[src/rtl/io_bus_fabric_pkg.sv]
// Shared types and helpers for the MMIO fabric.
//   fab_state_e    : transaction FSM state encoding
//   addr_in_window : inclusive range check of an address against [lo, hi]
//   mask_hit       : base/mask match of one slave slot
package io_bus_fabric_pkg;

  typedef enum logic [2:0] {
    ST_IDLE  = 3'd0,
    ST_REQ   = 3'd1,
    ST_UNMAP = 3'd2,
    ST_RESP  = 3'd3,
    ST_TURN  = 3'd4
  } fab_state_e;

  function automatic logic addr_in_window(input logic [31:0] addr,
                                          input logic [31:0] lo,
                                          input logic [31:0] hi);
    return (addr >= lo) && (addr <= hi);
  endfunction

  function automatic logic mask_hit(input logic [31:0] addr,
                                    input logic [31:0] base,
                                    input logic [31:0] mask);
    return (addr & mask) == base;
  endfunction

endpackage

[src/rtl/io_bus_fabric_addr_decode.sv]
// Combinational priority address decode for the MMIO fabric.
//   addr_i    : byte address to decode
//   sel_o     : one-hot slave select, lowest matching index wins
//   any_hit_o : at least one slave matched
module io_bus_fabric_addr_decode
  import io_bus_fabric_pkg::*;
#(
  parameter int                        NUM_SLAVES = 8,
  parameter logic [32*NUM_SLAVES-1:0]  SLAVE_BASE = {NUM_SLAVES{32'h0}},
  parameter logic [32*NUM_SLAVES-1:0]  SLAVE_MASK = {NUM_SLAVES{32'hFFFF_FFFC}}
) (
  input  logic [31:0]           addr_i,
  output logic [NUM_SLAVES-1:0] sel_o,
  output logic                  any_hit_o
);

  // Walk from the highest index down so the lowest matching slot is the
  // last one written and therefore wins.
  always_comb begin
    sel_o     = '0;
    any_hit_o = 1'b0;
    for (int k = NUM_SLAVES - 1; k >= 0; k--) begin
      if (mask_hit(addr_i, SLAVE_BASE[32*k +: 32], SLAVE_MASK[32*k +: 32])) begin
        sel_o     = '0;
        sel_o[k]  = 1'b1;
        any_hit_o = 1'b1;
      end
    end
  end

endmodule

[src/rtl/io_bus_fabric.sv]
// MMIO fabric between the CPU memory port and NUM_SLAVES peripherals.
// One transaction at a time: registered decode, one-hot slave strobe held
// until the selected slave readies, per-access timeout, optional fault on
// unmapped in-window accesses.
// Ports:
//   clk_i, rst_i              : clock, synchronous active-high reset
//   cpu_valid_i/addr/wstrb/wdata : CPU request, held until cpu_ready_o
//   cpu_ready_o/rdata/fault   : one-cycle completion with response
//   s_valid_o/addr/wdata/wstrb : one-hot strobe and registered request copy
//   s_rdata_i, s_ready_i      : per-slave read data and completion
//   busy_o                    : FSM not idle
//
// state    | meaning
// ---------+---------------------------------------------------------
// ST_IDLE  | waiting for an in-window cpu_valid
// ST_REQ   | strobing the selected slave, timeout counter running
// ST_UNMAP | in-window address with no slave, build zero response
// ST_RESP  | cpu_ready pulse with latched rdata/fault
// ST_TURN  | dead cycle so a still-held cpu_valid is not re-accepted
module io_bus_fabric
  import io_bus_fabric_pkg::*;
#(
  parameter int                        NUM_SLAVES     = 8,
  parameter logic [32*NUM_SLAVES-1:0]  SLAVE_BASE     = {NUM_SLAVES{32'h0}},
  parameter logic [32*NUM_SLAVES-1:0]  SLAVE_MASK     = {NUM_SLAVES{32'hFFFF_FFFC}},
  parameter logic [31:0]               IO_BASE        = 32'h1000_0000,
  parameter logic [31:0]               IO_LIMIT       = 32'h1200_0000,
  parameter int                        TIMEOUT_CYCLES = 255,
  parameter bit                        UNMAPPED_FAULT = 1'b0
) (
  input  logic                    clk_i,
  input  logic                    rst_i,
  input  logic                    cpu_valid_i,
  input  logic [31:0]             cpu_addr_i,
  input  logic [3:0]              cpu_wstrb_i,
  input  logic [31:0]             cpu_wdata_i,
  output logic                    cpu_ready_o,
  output logic [31:0]             cpu_rdata_o,
  output logic                    cpu_fault_o,
  output logic [NUM_SLAVES-1:0]   s_valid_o,
  output logic [31:0]             s_addr_o,
  output logic [31:0]             s_wdata_o,
  output logic [3:0]              s_wstrb_o,
  input  logic [32*NUM_SLAVES-1:0] s_rdata_i,
  input  logic [NUM_SLAVES-1:0]   s_ready_i,
  output logic                    busy_o
);

  localparam int               CNT_W    = $clog2(TIMEOUT_CYCLES + 1);
  localparam logic [CNT_W-1:0] CNT_LAST = CNT_W'(TIMEOUT_CYCLES - 1);
  localparam logic [CNT_W-1:0] CNT_MAX  = CNT_W'(TIMEOUT_CYCLES);

  fab_state_e              state_q, state_d;
  logic [NUM_SLAVES-1:0]   sel_q, sel_d;
  logic [31:0]             addr_q, addr_d;
  logic [31:0]             wdata_q, wdata_d;
  logic [3:0]              wstrb_q, wstrb_d;
  logic [31:0]             rdata_q, rdata_d;
  logic                    fault_q, fault_d;
  logic [CNT_W-1:0]        cnt_q, cnt_d;

  logic [NUM_SLAVES-1:0]   dec_sel;
  logic                    dec_hit;
  logic                    sel_ready;
  logic [31:0]             sel_rdata;

  io_bus_fabric_addr_decode #(
    .NUM_SLAVES (NUM_SLAVES),
    .SLAVE_BASE (SLAVE_BASE),
    .SLAVE_MASK (SLAVE_MASK)
  ) u_decode (
    .addr_i    (cpu_addr_i),
    .sel_o     (dec_sel),
    .any_hit_o (dec_hit)
  );

  // sel_q is one-hot, so masking and OR-ing gives the selected slot only;
  // readies from other slaves are dropped here.
  assign sel_ready = |(s_ready_i & sel_q);

  always_comb begin
    sel_rdata = '0;
    for (int k = 0; k < NUM_SLAVES; k++) begin
      if (sel_q[k]) sel_rdata = sel_rdata | s_rdata_i[32*k +: 32];
    end
  end

  always_comb begin
    state_d = state_q;
    sel_d   = sel_q;
    addr_d  = addr_q;
    wdata_d = wdata_q;
    wstrb_d = wstrb_q;
    rdata_d = rdata_q;
    fault_d = fault_q;
    cnt_d   = cnt_q;
    case (state_q)
      ST_IDLE: begin
        cnt_d = '0;
        if (cpu_valid_i && addr_in_window(cpu_addr_i, IO_BASE, IO_LIMIT)) begin
          addr_d  = cpu_addr_i;
          wdata_d = cpu_wdata_i;
          wstrb_d = cpu_wstrb_i;
          sel_d   = dec_sel;
          state_d = dec_hit ? ST_REQ : ST_UNMAP;
        end
      end
      ST_REQ: begin
        // A ready in the expiry cycle still counts as a good completion.
        if (sel_ready) begin
          rdata_d = (wstrb_q == 4'b0000) ? sel_rdata : 32'h0;
          fault_d = 1'b0;
          state_d = ST_RESP;
        end else if (cnt_q == CNT_LAST) begin
          rdata_d = 32'h0;
          fault_d = 1'b1;
          state_d = ST_RESP;
        end else if (cnt_q != CNT_MAX) begin
          cnt_d = cnt_q + 1'b1;
        end
      end
      ST_UNMAP: begin
        rdata_d = 32'h0;
        fault_d = UNMAPPED_FAULT;
        state_d = ST_RESP;
      end
      ST_RESP: state_d = ST_TURN;
      ST_TURN: state_d = ST_IDLE;
      default: state_d = ST_IDLE;
    endcase
  end

  always_ff @(posedge clk_i) begin
    if (rst_i) begin
      state_q <= ST_IDLE;
      sel_q   <= '0;
      addr_q  <= '0;
      wdata_q <= '0;
      wstrb_q <= '0;
      rdata_q <= '0;
      fault_q <= 1'b0;
      cnt_q   <= '0;
    end else begin
      state_q <= state_d;
      sel_q   <= sel_d;
      addr_q  <= addr_d;
      wdata_q <= wdata_d;
      wstrb_q <= wstrb_d;
      rdata_q <= rdata_d;
      fault_q <= fault_d;
      cnt_q   <= cnt_d;
    end
  end

  assign cpu_ready_o = (state_q == ST_RESP);
  assign cpu_rdata_o = cpu_ready_o ? rdata_q : 32'h0;
  assign cpu_fault_o = cpu_ready_o & fault_q;
  assign s_valid_o   = (state_q == ST_REQ) ? sel_q : '0;
  assign s_addr_o    = addr_q;
  assign s_wdata_o   = wdata_q;
  assign s_wstrb_o   = wstrb_q;
  assign busy_o      = (state_q != ST_IDLE);

endmodule

[config.mk]
export PLATFORM = ihp-sg13g2
export DESIGN_NAME = io_bus_fabric
export DESIGN_NICKNAME = d
export VERILOG_FILES = /design/src/rtl/io_bus_fabric_pkg.sv /design/src/rtl/io_bus_fabric_addr_decode.sv /design/src/rtl/io_bus_fabric.sv
export SDC_FILE = /design/constraint.sdc
export NUM_CORES = 1
export LEC_CHECK = 0
export ABC_CLOCK_PERIOD_IN_PS = 3600
export BUFFER_PORTS_ARGS = -buffer_cell sg13g2_buf_2
export CAP_MARGIN = 5
export CORE_MARGIN = 20
export CORE_UTILIZATION = 40
export DETAILED_ROUTE_END_ITERATION = 8
export GPL_TIMING_DRIVEN = 0
export HOLD_SLACK_MARGIN = 0.03
export PLACE_DENSITY_LB_ADDON = 0.25
export SYNTH_ARGS = -nofsm -noshare
export SYNTH_HDL_FRONTEND = slang
export SYNTH_SLANG_ARGS = --single-unit
export TNS_END_PERCENT = 30
[constraint.sdc]
create_clock -name clk_i -period 3.6 [get_ports clk_i]
set_clock_uncertainty 0.15 [all_clocks]
set_input_delay 0.18 -clock clk_i [delete_from_list [all_inputs] [get_ports clk_i]]
set_output_delay 0.18 -clock clk_i [all_outputs]
set_load 0.1 [all_outputs]
## Yosys cells after proc, flatten, opt, wreduce, memory -nomap -nowiden

Cells that the tools add are included.

- Register bits: 120
- Latch bits: 0
- Memory bits (writable): 0
- Memory bits (read-only): 0
- Input bits: 335
- Output and inout port bits: 111
- Memories: 0

- Add/sub/neg operators: 1
- $mul: 0
- Divide/modulo/power cells: 0
- $lt $le $gt $ge: 2
- Equality and inequality tests: 10
- Shift-type cells: 0
- Mux-type cells: 28
- Bitwise gates (word level): 9
- Reduce and logical (&&, ||, !) cells: 13

Operator list:

| kind | count |
|---|---|
| 32-bit two-way mux | 12 |
| 32-bit OR | 7 |
| 32-bit one-hot mux with 2 select lines | 1 |
| 32-bit by 29-bit >= comparator with 1-bit output, second input constant | 1 |
| 32-bit by 29-bit less-or-equal comparator with 1-bit output, second input constant | 1 |
| 32-bit zero test | 1 |
| 8-bit two-way mux | 4 |
| 8-bit one-hot mux with 2 select lines | 1 |
| 3-bit one-hot mux with 4 select lines | 1 |
| 3-bit two-way mux | 3 |
| 8-bit by 1-bit adder with 8-bit output, second input constant | 1 |
| 8-bit AND | 1 |
| 8-bit == test, second input constant | 1 |
| 2-bit inequality test, second input constant | 4 |
| 8-bit inequality test, second input constant | 1 |
| 8-bit OR reduction | 1 |
| 3-bit by 2-bit == test with 1-bit output, second input constant | 2 |
| 2-bit AND reduction | 3 |
| 4-bit zero test | 1 |
| 1-bit two-way mux | 4 |
| 4-bit AND reduction | 1 |
| 2-bit nonzero test | 2 |
| 3-bit by 1-bit == test with 1-bit output, second input constant | 1 |
| 3-bit zero test | 1 |
| 6 further kinds | 7 |

## Logic depth before layout (Yosys ltp)

Gate-level depths: netlist of the first run.

- Word-level depth: 18
- Mapped depth: 10
- Mapped depth without buffers: 5

## Modules after synthesis

From an unflattened synthesis of the first run, not the netlist that was laid out.

- Cell total of the unflattened synthesis: 875
- Area total of the unflattened synthesis: 13187.5 um2

By module, submodules not included:

| module | times used | cells an instance | area each (um2) |
|---|---|---|---|
| io_bus_fabric | 1 | 855 | 12933.5 |
| io_bus_fabric_addr_decode | 1 | 20 | 254.0 |

## Worst setup path before layout of the first run

OpenSTA, ideal clock, no wires.

- Kind: reg-to-output
- Start point: register state_q[1]
- End point: output cpu_rdata_o[22]
- Data arrival time: 1.378 ns
- Data required time: 3.270 ns
- Path slack: 1.892 ns
- Cell stages (with the launch flop): 7
- Path buffers: 3
- Cells stage by stage: dfrbpq_1 buf_2 nand2_1 nor2_1 buf_1 buf_1 and2_1

- Cells in the longest elaborated chain, start to end: 2

RTL lines:

| what | line | source |
|---|---|---|
| start, declared | io_bus_fabric.sv:53 | `fab_state_e state_q, state_d;` |
| start signal, assigned | io_bus_fabric.sv:144 | `state_q <= state_d;` |
| 3-bit by 2-bit == test with 1-bit output | io_bus_fabric.sv:155 | `assign cpu_ready_o = (state_q == ST_RESP);` |
| net cpu_ready_o | io_bus_fabric.sv:37 | `output logic cpu_ready_o,` |
| 32-bit two-way mux | io_bus_fabric.sv:156 | `assign cpu_rdata_o = cpu_ready_o ? rdata_q : 32'h0;` |
| end, declared | io_bus_fabric.sv:38 | `output logic [31:0] cpu_rdata_o,` |

The timed path passes the listed nets, and every way through them passes these cells.

## Worst setup path after layout of the first run

- Start point: input cpu_addr_i[8]
- End point: register wdata_q[5], in the netlist s_wdata_o[5]

- Cells in the longest elaborated chain, start to end: 4
- Elaborated cells on any way between the ends: 5
- Classes of those cells: 2 x order compare; 3 x reduce/logical

RTL lines:

| what | line | source |
|---|---|---|
| start, declared | io_bus_fabric.sv:34 | `input logic [31:0] cpu_addr_i,` |
| 32-bit by 29-bit >= comparator with 1-bit output / 32-bit by 29-bit less-or-equal comparator with 1-bit output (equally long branches) | io_bus_fabric_pkg.sv:18 | `return (addr >= lo) && (addr <= hi);` |
| 1-bit logical AND * | io_bus_fabric_pkg.sv:18 |  |
| 1-bit logical AND * | io_bus_fabric.sv:100 | `if (cpu_valid_i && addr_in_window(cpu_addr_i, IO_BASE, IO_LIMIT)) begin` |
| 2-bit AND reduction (no line) * | -- |  |
| end signal, assigned | io_bus_fabric.sv:147 | `wdata_q <= wdata_d;` |
| end, declared | io_bus_fabric.sv:56 | `logic [31:0] wdata_q, wdata_d;` |

Mark *: on every way between the ends. The rest lies on a longest branch, timed or not.
A chain may end at the register's enable or synchronous reset.

==> results of run 1 <==
-- stage by stage --
step                instance area, sq um  hold WS, ps  util [%]
floorplan                          11300          114         -
finish                             16700         40.4      65.2
global placement                   13200          117      51.5
detailed placement                 13500          118      52.7
CTS                                16700         31.3      65.2
global route                       16700         46.4      65.2
-- worst min-delay path: stages --
cell,delay (ps)
buf_2,80
buf_1,110
nor2b_1,50
mux2_1,100
-- power by group --
group | switching (mW) | total, mW | internal [mW]
registers | 0.00101 | 1.71 | 1.71
clock network | 0.523 | 1.85 | 1.33
logic | 0.170 | 0.330 | 0.159
total | 0.695 | 3.89 | 3.20
-- state kept, by name, summed over array words and instances (netlist names) --
name       cells
rdata_q       32
s_addr_o      32
s_wdata_o     32
cnt_q          8
s_wstrb_o      4
state_q        3
fault_q        1
sel_q          1
-- cell families (layout without fill, tap and decap cells) --
kind of cell	after synthesis	after routing	synth area share (%)
AOI/OAI and AO/OA	52	52	4.52
xor gates and xnor gates	3	3	0.416
buffers and inverters	58	468	5.67
DFF	113	113	52.9
muxes	62	62	10.7
other	2	120	0.139
and+or+nand+nor	289	289	25.6
-- cells in the final DEF (no fill, tap or decap), drive strengths merged, types with 3 or more instances in the layout --
master       count
nor4            10
tiehi          113
and4             3
and2            37
and3             7
or3              5
o21ai           40
xnor2            3
nor2b          124
dlygate4sd3    100
inv             19
nand3b           4
tielo            7
nand3           36
buf            349
nor3            13
dfrbpq         113
nor2             9
a21oi           11
mux2            62
nand2           39
-- what timing repair did --
| item | 4_1_cts | 5_1_grt |
|---|---|---|
| endpoints found under the setup margin | 0 | 0 |
| setup buffers | 0 | 0 |
| hold buffers | 100 | 0 |
| endpoints found under the hold margin | 95 | 0 |
-- final timing paths --
| path | start | end | slack (ps) | cells after the start |
|---|---|---|---|---|
| max | cpu_addr_i[8] | s_wdata_o[5]$_SDFFE_PP0P_ | 1450 | 12 |
| max reg2reg | state_q[0]$_SDFFE_PP0P_ | s_wdata_o[5]$_SDFFE_PP0P_ | 1630 | 10 |
| min reg2reg | s_addr_o[27]$_SDFFE_PP0P_ | s_addr_o[27]$_SDFFE_PP0P_ | 120 | 1 |
| min | rst_i | s_addr_o[10]$_SDFFE_PP0P_ | 40 | 4 |
-- layer usage --
metal	up-vias	track usage, %
Metal1	2953	-
Metal2	2435	23.0
Metal3	48	15.4
Metal4	0	0
Metal5	-	0
-- cell type report --
| class | instances | area [sq um] | share of cell area [%] |
|---|---|---|---|
| Buffer | 54 | 572 | 3.42 |
| Clock buffer | 49 | 1500 | 9.01 |
| Clock inverter | 15 | 81.6 | 0.489 |
| Inverter | 4 | 21.8 | 0.130 |
| Multi-Input combinational cell | 406 | 4320 | 25.9 |
| Sequential cell | 113 | 5540 | 33.1 |
| Tie cell | 120 | 871 | 5.22 |
| Timing Repair Buffer | 346 | 3790 | 22.7 |
==> flow_metrics.env, run 1 <==
export IMPL_wl_metal3_um=13300
export IMPL_tns_ps=0
export IMPL_min_period_ps=2150
export IMPL_synth_cells=579
export IMPL_cts_made_buffers=49
export IMPL_ys_ff_latch=113
export IMPL_clockBufferDepth=3
export IMPL_routedLengthmetal2_um=15200
export IMPL_cp_top_family="buffers and inverters"
export IMPL_die_w_um=202
export IMPL_io_pins=446
export IMPL_final_antenna_net_count=0
export IMPL_yosys_area_top_type="dfrbpq_1"
export IMPL_violations="fanout limit"
export IMPL_cp_slowest_stage_delay_ps=360
export IMPL_hold_class="in2reg"
export IMPL_ctsResizeCount=0
export IMPL_drtIter0Drc=169
export IMPL_ir_drop_uv=3410
export IMPL_tap_cells=0
export IMPL_synthFlopType="dfrbpq_1"
export IMPL_cap_viol_max_count=0
export IMPL_drive_gt1_share_pct=25.3
export IMPL_rsz0062_at_grt="false"
export IMPL_cp_arrival_ps=2250
export IMPL_yosys_top_cells_count="nor2b_1 (124), dfrbpq_1 (113), mux2_1 (62), o21ai_1 (40), nand2_1 (39)"
export IMPL_setup_violations=0
export IMPL_ys_types=29
export IMPL_layout_cells_non_filler=1107
export IMPL_ys_seq_area_share_pct=52.9
export IMPL_synth_top_area_share_pct=52.9
export IMPL_critical_path_max_fanout=8
export IMPL_drv_slew=0
export IMPL_overflow=0
export IMPL_avgSynthCellArea_sq_um=18.1
export IMPL_antenna_found_initial=0
export IMPL_rows=42
export IMPL_numPlacedInstances=943
export IMPL_yosys_top_cells_area="dfrbpq_1 (53%), mux2_1 (11%), nor2b_1 (11%)"
export IMPL_cts_root_buf="buf_8"
export IMPL_firstDrtPassIters=4
export IMPL_h_tree_depth=5
export IMPL_worst_path_max_delay_cell="dlygate4sd3_1"
export IMPL_gp_congestion=0.621
export IMPL_cts_tree="done"
export IMPL_die_area_sq_um=40700
export IMPL_yosysWarnings=1
export IMPL_total_power_mw=3.89
export IMPL_top_layer="Metal4"
export IMPL_diodes=0
export IMPL_place_ws_ps=1490
export IMPL_wl_um=28700
export IMPL_coreArea_sq_um=25600
export IMPL_fmax_mhz=466
export IMPL_status="complete, but fails checks"
export IMPL_start_kind="input pin"
export IMPL_cts_sinks=113
export IMPL_leakagePower_nw=702
export IMPL_setup_slack_ps=1450
export IMPL_dp_hpwl_um=21300
export IMPL_grt_start_max_net_pins=17
export IMPL_start_util_pct=40.9
export IMPL_syn_to_final_growth_pct=59.6
export IMPL_clk_pin_slew_ps=20
export IMPL_final_period_utilization_pct=59.6
export IMPL_insertion_delay_ps=370
export IMPL_synth_area_sq_um=10500
export IMPL_wl_per_cell_um=25.9
export IMPL_grt_pass1_vias=5950
export IMPL_viasPerCell=4.91
export IMPL_crit_type="in2reg"
export IMPL_nFillCells=1249
export IMPL_wl_metal4_um=206
export IMPL_p_per_area_nw_per_um2=233
export IMPL_hold_violations=0
export IMPL_end_kind="register"
export IMPL_gr_usage_all_layers_pct=9.39
export IMPL_grt_pass1_wl_um=42800
export IMPL_dr_total_vias=5436
export IMPL_relSlewSlack_pct=87.9
export IMPL_drcViolationCount=0
export IMPL_finalNetCount=1429
export IMPL_numPortBuffers=206
export IMPL_path_cells="dlygate4sd3_1, buf_2, nor4_2, nand4_1, nor4_2, o21ai_1, buf_4, buf_8, buf_1, buf_16, buf_1, mux2_1"
export IMPL_path_buf_inv=7
export IMPL_cp_data_required_time_ps=3700
export IMPL_die_y_um=202
export IMPL_worst_slew_pin_transition_ps=303
export IMPL_synth_most_common_cell="nor2b_1"
export IMPL_fanout_violations=1
(Power assumes the default switching activity.)
==> run 2: changes to the inputs <==
- ABC_CLOCK_PERIOD_IN_PS: 3600 -> 2200
- clock period: 3.6 -> 2.2 ns (I/O delays scaled with it)
==> flow_metrics.env, run 2 (synthesis results as in run 1) <==
export IMPL_status="complete, but fails checks"
export IMPL_wl_per_cell_um=25.9
export IMPL_rsz0062_at_grt="false"
export IMPL_worst_slew_pin_transition_ps=314
export IMPL_nFillCells=1248
export IMPL_firstDrtPassIters=4
export IMPL_drtIter0Drc=164
export IMPL_overflow=0
export IMPL_clock_power_share_pct=47.6
export IMPL_viasPerCell=4.90
export IMPL_cp_top_family="buffers and inverters"
export IMPL_rrSetupSlack_ps=230
export IMPL_seq_area_sq_um=5540
export IMPL_multi_input_area_sq_um=4320
export IMPL_grt_pass1_wl_um=42900
export IMPL_numPortBuffers=206
export IMPL_rows=42
export IMPL_p_per_area_nw_per_um2=381
export IMPL_ctsResizeCount=0
export IMPL_diodes=0
export IMPL_clk_pin_slew_ps=20
export IMPL_final_cell_mix="buf_2 (212), nor2b_1 (124), dfrbpq_1 (113), tiehi (113), dlygate4sd3_1 (102)"
export IMPL_crit_type="in2reg"
export IMPL_fanout_violations=1
export IMPL_cts_tree="done"
export IMPL_layout_commonest_cell="buf_2"
export IMPL_fin_hold_ws_ps=57.4
export IMPL_die_y_um=202
export IMPL_hold_class="in2reg"
export IMPL_finalNetCount=1431
export IMPL_ir_drop_uv=5590
export IMPL_internal_power_mw=5.23
export IMPL_hold_violations=0
export IMPL_drive_gt1_share_pct=25.2
export IMPL_final_antenna_net_count=0
export IMPL_utilization_pct=65.3
export IMPL_leakagePower_nw=700
export IMPL_die_w_um=202
export IMPL_cp_slowest_stage_delay_ps=380
export IMPL_postLayoutCellArea_sq_um=16700
export IMPL_coreArea_sq_um=25600
export IMPL_violations="fanout limit"
export IMPL_h_tree_depth=5
export IMPL_drv_slew=0
export IMPL_path_cells="dlygate4sd3_1, buf_2, nor4_2, nand4_1, nor4_2, o21ai_1, buf_4, buf_8, buf_1, buf_16, buf_1, mux2_1"
export IMPL_power_frac_comb_pct=8.5
export IMPL_cp_arrival_ps=2170
export IMPL_seqPwrFrac_pct=43.9
export IMPL_cap_viol_max_count=0
export IMPL_gp_congestion=0.621
export IMPL_cp_data_required_time_ps=2300
export IMPL_tap_cells=0
export IMPL_cts_sinks=113
export IMPL_start_util_pct=40.9
export IMPL_final_period_utilization_pct=94.1
export IMPL_end_kind="register"
export IMPL_antenna_found_initial=0
export IMPL_insertion_delay_ps=370
export IMPL_syn_to_final_growth_pct=59.9
export IMPL_p_switching_mw=1.14
export IMPL_cts_root_buf="buf_8"
export IMPL_cts_made_buffers=49
export IMPL_gr_usage_all_layers_pct=9.40
export IMPL_dp_hpwl_um=21300
export IMPL_start_kind="input pin"
export IMPL_io_pins=446
export IMPL_min_period_ps=2070
export IMPL_grt_pass1_vias=5962
export IMPL_wl_um=28700
export IMPL_worst_path_max_delay_cell="dlygate4sd3_1"
export IMPL_grt_start_max_net_pins=17
export IMPL_dr_total_vias=5429
export IMPL_setup_violations=0
export IMPL_relSlewSlack_pct=87.5
export IMPL_tns_ps=0
export IMPL_place_area_sq_um=13500
export IMPL_p_sw_share_pct=17.9
export IMPL_die_area_sq_um=40700
export IMPL_drcViolationCount=0
export IMPL_fmax_mhz=483
export IMPL_clockBufferDepth=3
export IMPL_critical_path_max_fanout=8
export IMPL_path_buf_inv=7
[run 2: cell count changes in the layout (fill, tap and decap cells not counted)]
cell,previous run,this run
dlygate4sd3_1,100,102
[run 2: power groups by stage]
stage | Clock [mW] | Combinational [mW] | Sequential, mW
final | 3.03 | 0.541 | 2.80
after global placement | 0 | 0.393 | 2.82
after detailed placement | 0 | 0.420 | 2.82
after global routing | 3.17 | 0.582 | 2.80
after CTS | 3.05 | 0.531 | 2.80
after floorplan | 0 | 0.259 | 2.83
[run 2: area by class of cell]
class,instances,area share (%)
buffer,54,3.42
clock buffer,49,8.99
clock inverter,15,0.488
inverter,4,0.130
multi-input combinational,406,25.8
sequential,113,33.1
tie,120,5.20
timing repair buffer,348,22.9
[run 2: routing by layer]
metal   wire, um  part of all wire (%)  track usage (%)  vias to the layer above
Metal3     13300                    46             15.4                       55
Metal1         -                     -                -                     2958
Metal5         0                     0                0                        -
Metal4       248                  0.86                0                        0
Metal2     15200                    53             23.1                     2416
[run 2: worst register-to-register path, stage delays in order, from the launching register on]
cell	delay [ps]
dfrbpq_1	160
buf_2	100
nor3_2	260
and4_1	230
o21ai_1	60
buf_4	120
buf_8	80
buf_1	210
buf_16	140
buf_1	160
mux2_1	170
[run 2: through the flow]
stage	setup WS [ps]	power (mW)	cells
4_1_cts	172	6.38	1109
5_1_grt	3.20	6.55	1109
6_report	131	6.37	1109
3_3_place_gp	625	3.21	903
3_5_place_dp	160	3.24	943
2_1_floorplan	562	3.09	697
[run 2: repair_timing]
action / in CTS / in global routing
endpoints found under the hold margin: 97 / 0
hold buffers: 102 / 0
endpoints found under the setup margin: 0 / 1
setup buffers: 0 / 0
[run 2: final timing paths]
path,start,depth (start not counted),end
max,cpu_addr_i[6],12,s_wdata_o[5]$_SDFFE_PP0P_
min,cpu_addr_i[28],6,state_q[1]$_SDFFE_PP0P_
max reg2reg,state_q[0]$_SDFFE_PP0P_,10,s_wdata_o[5]$_SDFFE_PP0P_
min reg2reg,s_addr_o[27]$_SDFFE_PP0P_,1,s_addr_o[27]$_SDFFE_PP0P_
==> run 3: changes to the inputs <==
- CORE_ASPECT_RATIO: not set -> 0.5
- MAX_ROUTING_LAYER: not set -> Metal4
==> flow_metrics.env, run 3 (synthesis results as in run 1) <==
export IMPL_routedLengthmetal2_um=16100
export IMPL_gr_usage_all_layers_pct=12.2
export IMPL_crit_type="in2reg"
export IMPL_wl_per_cell_um=25.2
export IMPL_drtIter0Drc=229
export IMPL_h_tree_depth=5
export IMPL_die_y_um=154
export IMPL_final_antenna_net_count=0
export IMPL_p_sw_share_pct=18.0
export IMPL_firstDrtPassIters=4
export IMPL_drcViolationCount=0
export IMPL_insertion_delay_ps=360
export IMPL_end_kind="register"
export IMPL_internal_power_mw=5.23
export IMPL_fanout_violations=1
export IMPL_fin_hold_ws_ps=48.2
export IMPL_grt_start_max_net_pins=17
export IMPL_status="complete, but fails checks"
export IMPL_cts_tree="done"
export IMPL_dp_hpwl_um=21100
export IMPL_setup_violations=0
export IMPL_finalNetCount=1433
export IMPL_seq_area_sq_um=5540
export IMPL_worst_slew_pin_transition_ps=332
export IMPL_rows=29
export IMPL_postCtsSetupBuffers=0
export IMPL_drive_gt1_share_pct=25.2
export IMPL_numPortBuffers=206
export IMPL_clockBufferDepth=3
export IMPL_drv_slew=0
export IMPL_power_frac_comb_pct=8.4
export IMPL_grt_pass1_wl_um=42000
export IMPL_seqPwrFrac_pct=43.9
export IMPL_start_kind="input pin"
export IMPL_nFillCells=1211
export IMPL_tap_cells=0
export IMPL_start_util_pct=41.8
export IMPL_ir_drop_uv=6070
export IMPL_diodes=0
export IMPL_layout_commonest_cell="buf_2"
export IMPL_r2r_start="state_q[2]$_SDFFE_PP0P_"
export IMPL_dr_total_vias=5576
export IMPL_wl_um=28000
export IMPL_hold_start="cpu_addr_i[30]"
export IMPL_grt_pass1_vias=5983
export IMPL_cp_arrival_ps=2140
export IMPL_viasPerCell=5.02
export IMPL_die_area_sq_um=41500
export IMPL_syn_to_final_growth_pct=60.2
export IMPL_p_per_area_nw_per_um2=380
export IMPL_hold_class="in2reg"
export IMPL_p_switching_mw=1.14
export IMPL_final_cell_mix="buf_2 (212), nor2b_1 (124), dfrbpq_1 (113), tiehi (113), dlygate4sd3_1 (104)"
export IMPL_hold_violations=0
export IMPL_multi_input_area_sq_um=4320
export IMPL_antenna_found_initial=0
export IMPL_relSlewSlack_pct=86.8
export IMPL_min_period_ps=2040
export IMPL_gp_congestion=0.686
export IMPL_critPathLaunch="cpu_addr_i[8]"
export IMPL_violations="fanout limit"
export IMPL_critical_path_max_fanout=8
export IMPL_rsz0062_at_grt="false"
export IMPL_tns_ps=0
export IMPL_wl_metal3_um=11100
export IMPL_wl_metal4_um=692
export IMPL_fmax_mhz=489
export IMPL_cts_made_buffers=49
export IMPL_cts_sinks=113
export IMPL_io_pins=446
export IMPL_clock_power_share_pct=47.7
export IMPL_overflow=0
export IMPL_cap_viol_max_count=0
export IMPL_cts_root_buf="buf_8"
export IMPL_final_period_utilization_pct=92.9
export IMPL_coreArea_sq_um=25000
export IMPL_clk_pin_slew_ps=20
export IMPL_die_w_um=269
export IMPL_cp_data_required_time_ps=2290
export IMPL_leakagePower_nw=662
-- run 3: cell types whose count changed in the layout (fill, tap and decap cells not counted), sizes merged --
cell         change
dlygate4sd3      +2
-- run 3: path summary, 6_finish.rpt --
| path | depth (start not counted) | to | slack (ps) |
|---|---|---|---|
| hold / removal | 6 | state_q[1]$_SDFFE_PP0P_ | 50 |
| hold reg to reg | 1 | s_addr_o[26]$_SDFFE_PP0P_ | 120 |
| setup reg to reg | 12 | rdata_q[20]$_SDFFE_PP0P_ | 240 |
| setup / recovery | 12 | s_wdata_o[7]$_SDFFE_PP0P_ | 160 |
-- run 3: final cells by class --
| cell class | count | share of cell area [%] |
|---|---|---|
| buffer | 54 | 3.41 |
| inverter | 4 | 0.130 |
| tie | 120 | 5.19 |
| clock inverter | 15 | 0.487 |
| clock buffer | 49 | 8.97 |
| sequential | 113 | 33.0 |
| multi-input combinational | 406 | 25.8 |
| timing repair buffer | 350 | 23.0 |
-- run 3: power groups by stage --
stage          combinational [mW]  clock [mW]  sequential, mW
4_1_cts                     0.530        3.06            2.80
3_5_place_dp                0.416           0            2.82
2_1_floorplan               0.259           0            2.83
6_report                    0.538        3.04            2.80
5_1_grt                     0.582        3.18            2.80
3_3_place_gp                0.390           0            2.82
-- run 3: metal layers --
metal,part of all wire (%),vias to the layer above,global-route usage [%]
Metal5,0,-,-
Metal4,2.5,0,0.296
Metal3,40,99,12.7
Metal2,58,2529,23.5
Metal1,-,2948,-
-- run 3: stage by stage --
stage                     util [%]  instance area (sq um)  cells  setup WS, ps  power [mW]
after global placement        52.7                  13200    903           589        3.21
after global routing          66.9                  16800   1111          14.4        6.56
after CTS                     66.9                  16800   1111           122        6.39
after detailed placement      53.8                  13500    943           125        3.24
final                         66.9                  16800   1111           157        6.37
after floorplan                  -                  11300    697           562        3.09
-- run 3: repair_timing --
item                                   4_1_cts  5_1_grt
endpoints found under the hold margin       97        0
gates resized for setup                      0        0
setup endpoints to repair                    0        1
hold buffers                               104        0
-- run 3: worst max-delay path: stages --
cell and delay (ps):
dlygate4sd3_1 370, buf_2 90, nor4_2 150, nand4_1 230, nor4_2 220, o21ai_1 100
buf_4 120, buf_8 80, buf_1 210, buf_16 140, buf_1 160, mux2_1 170
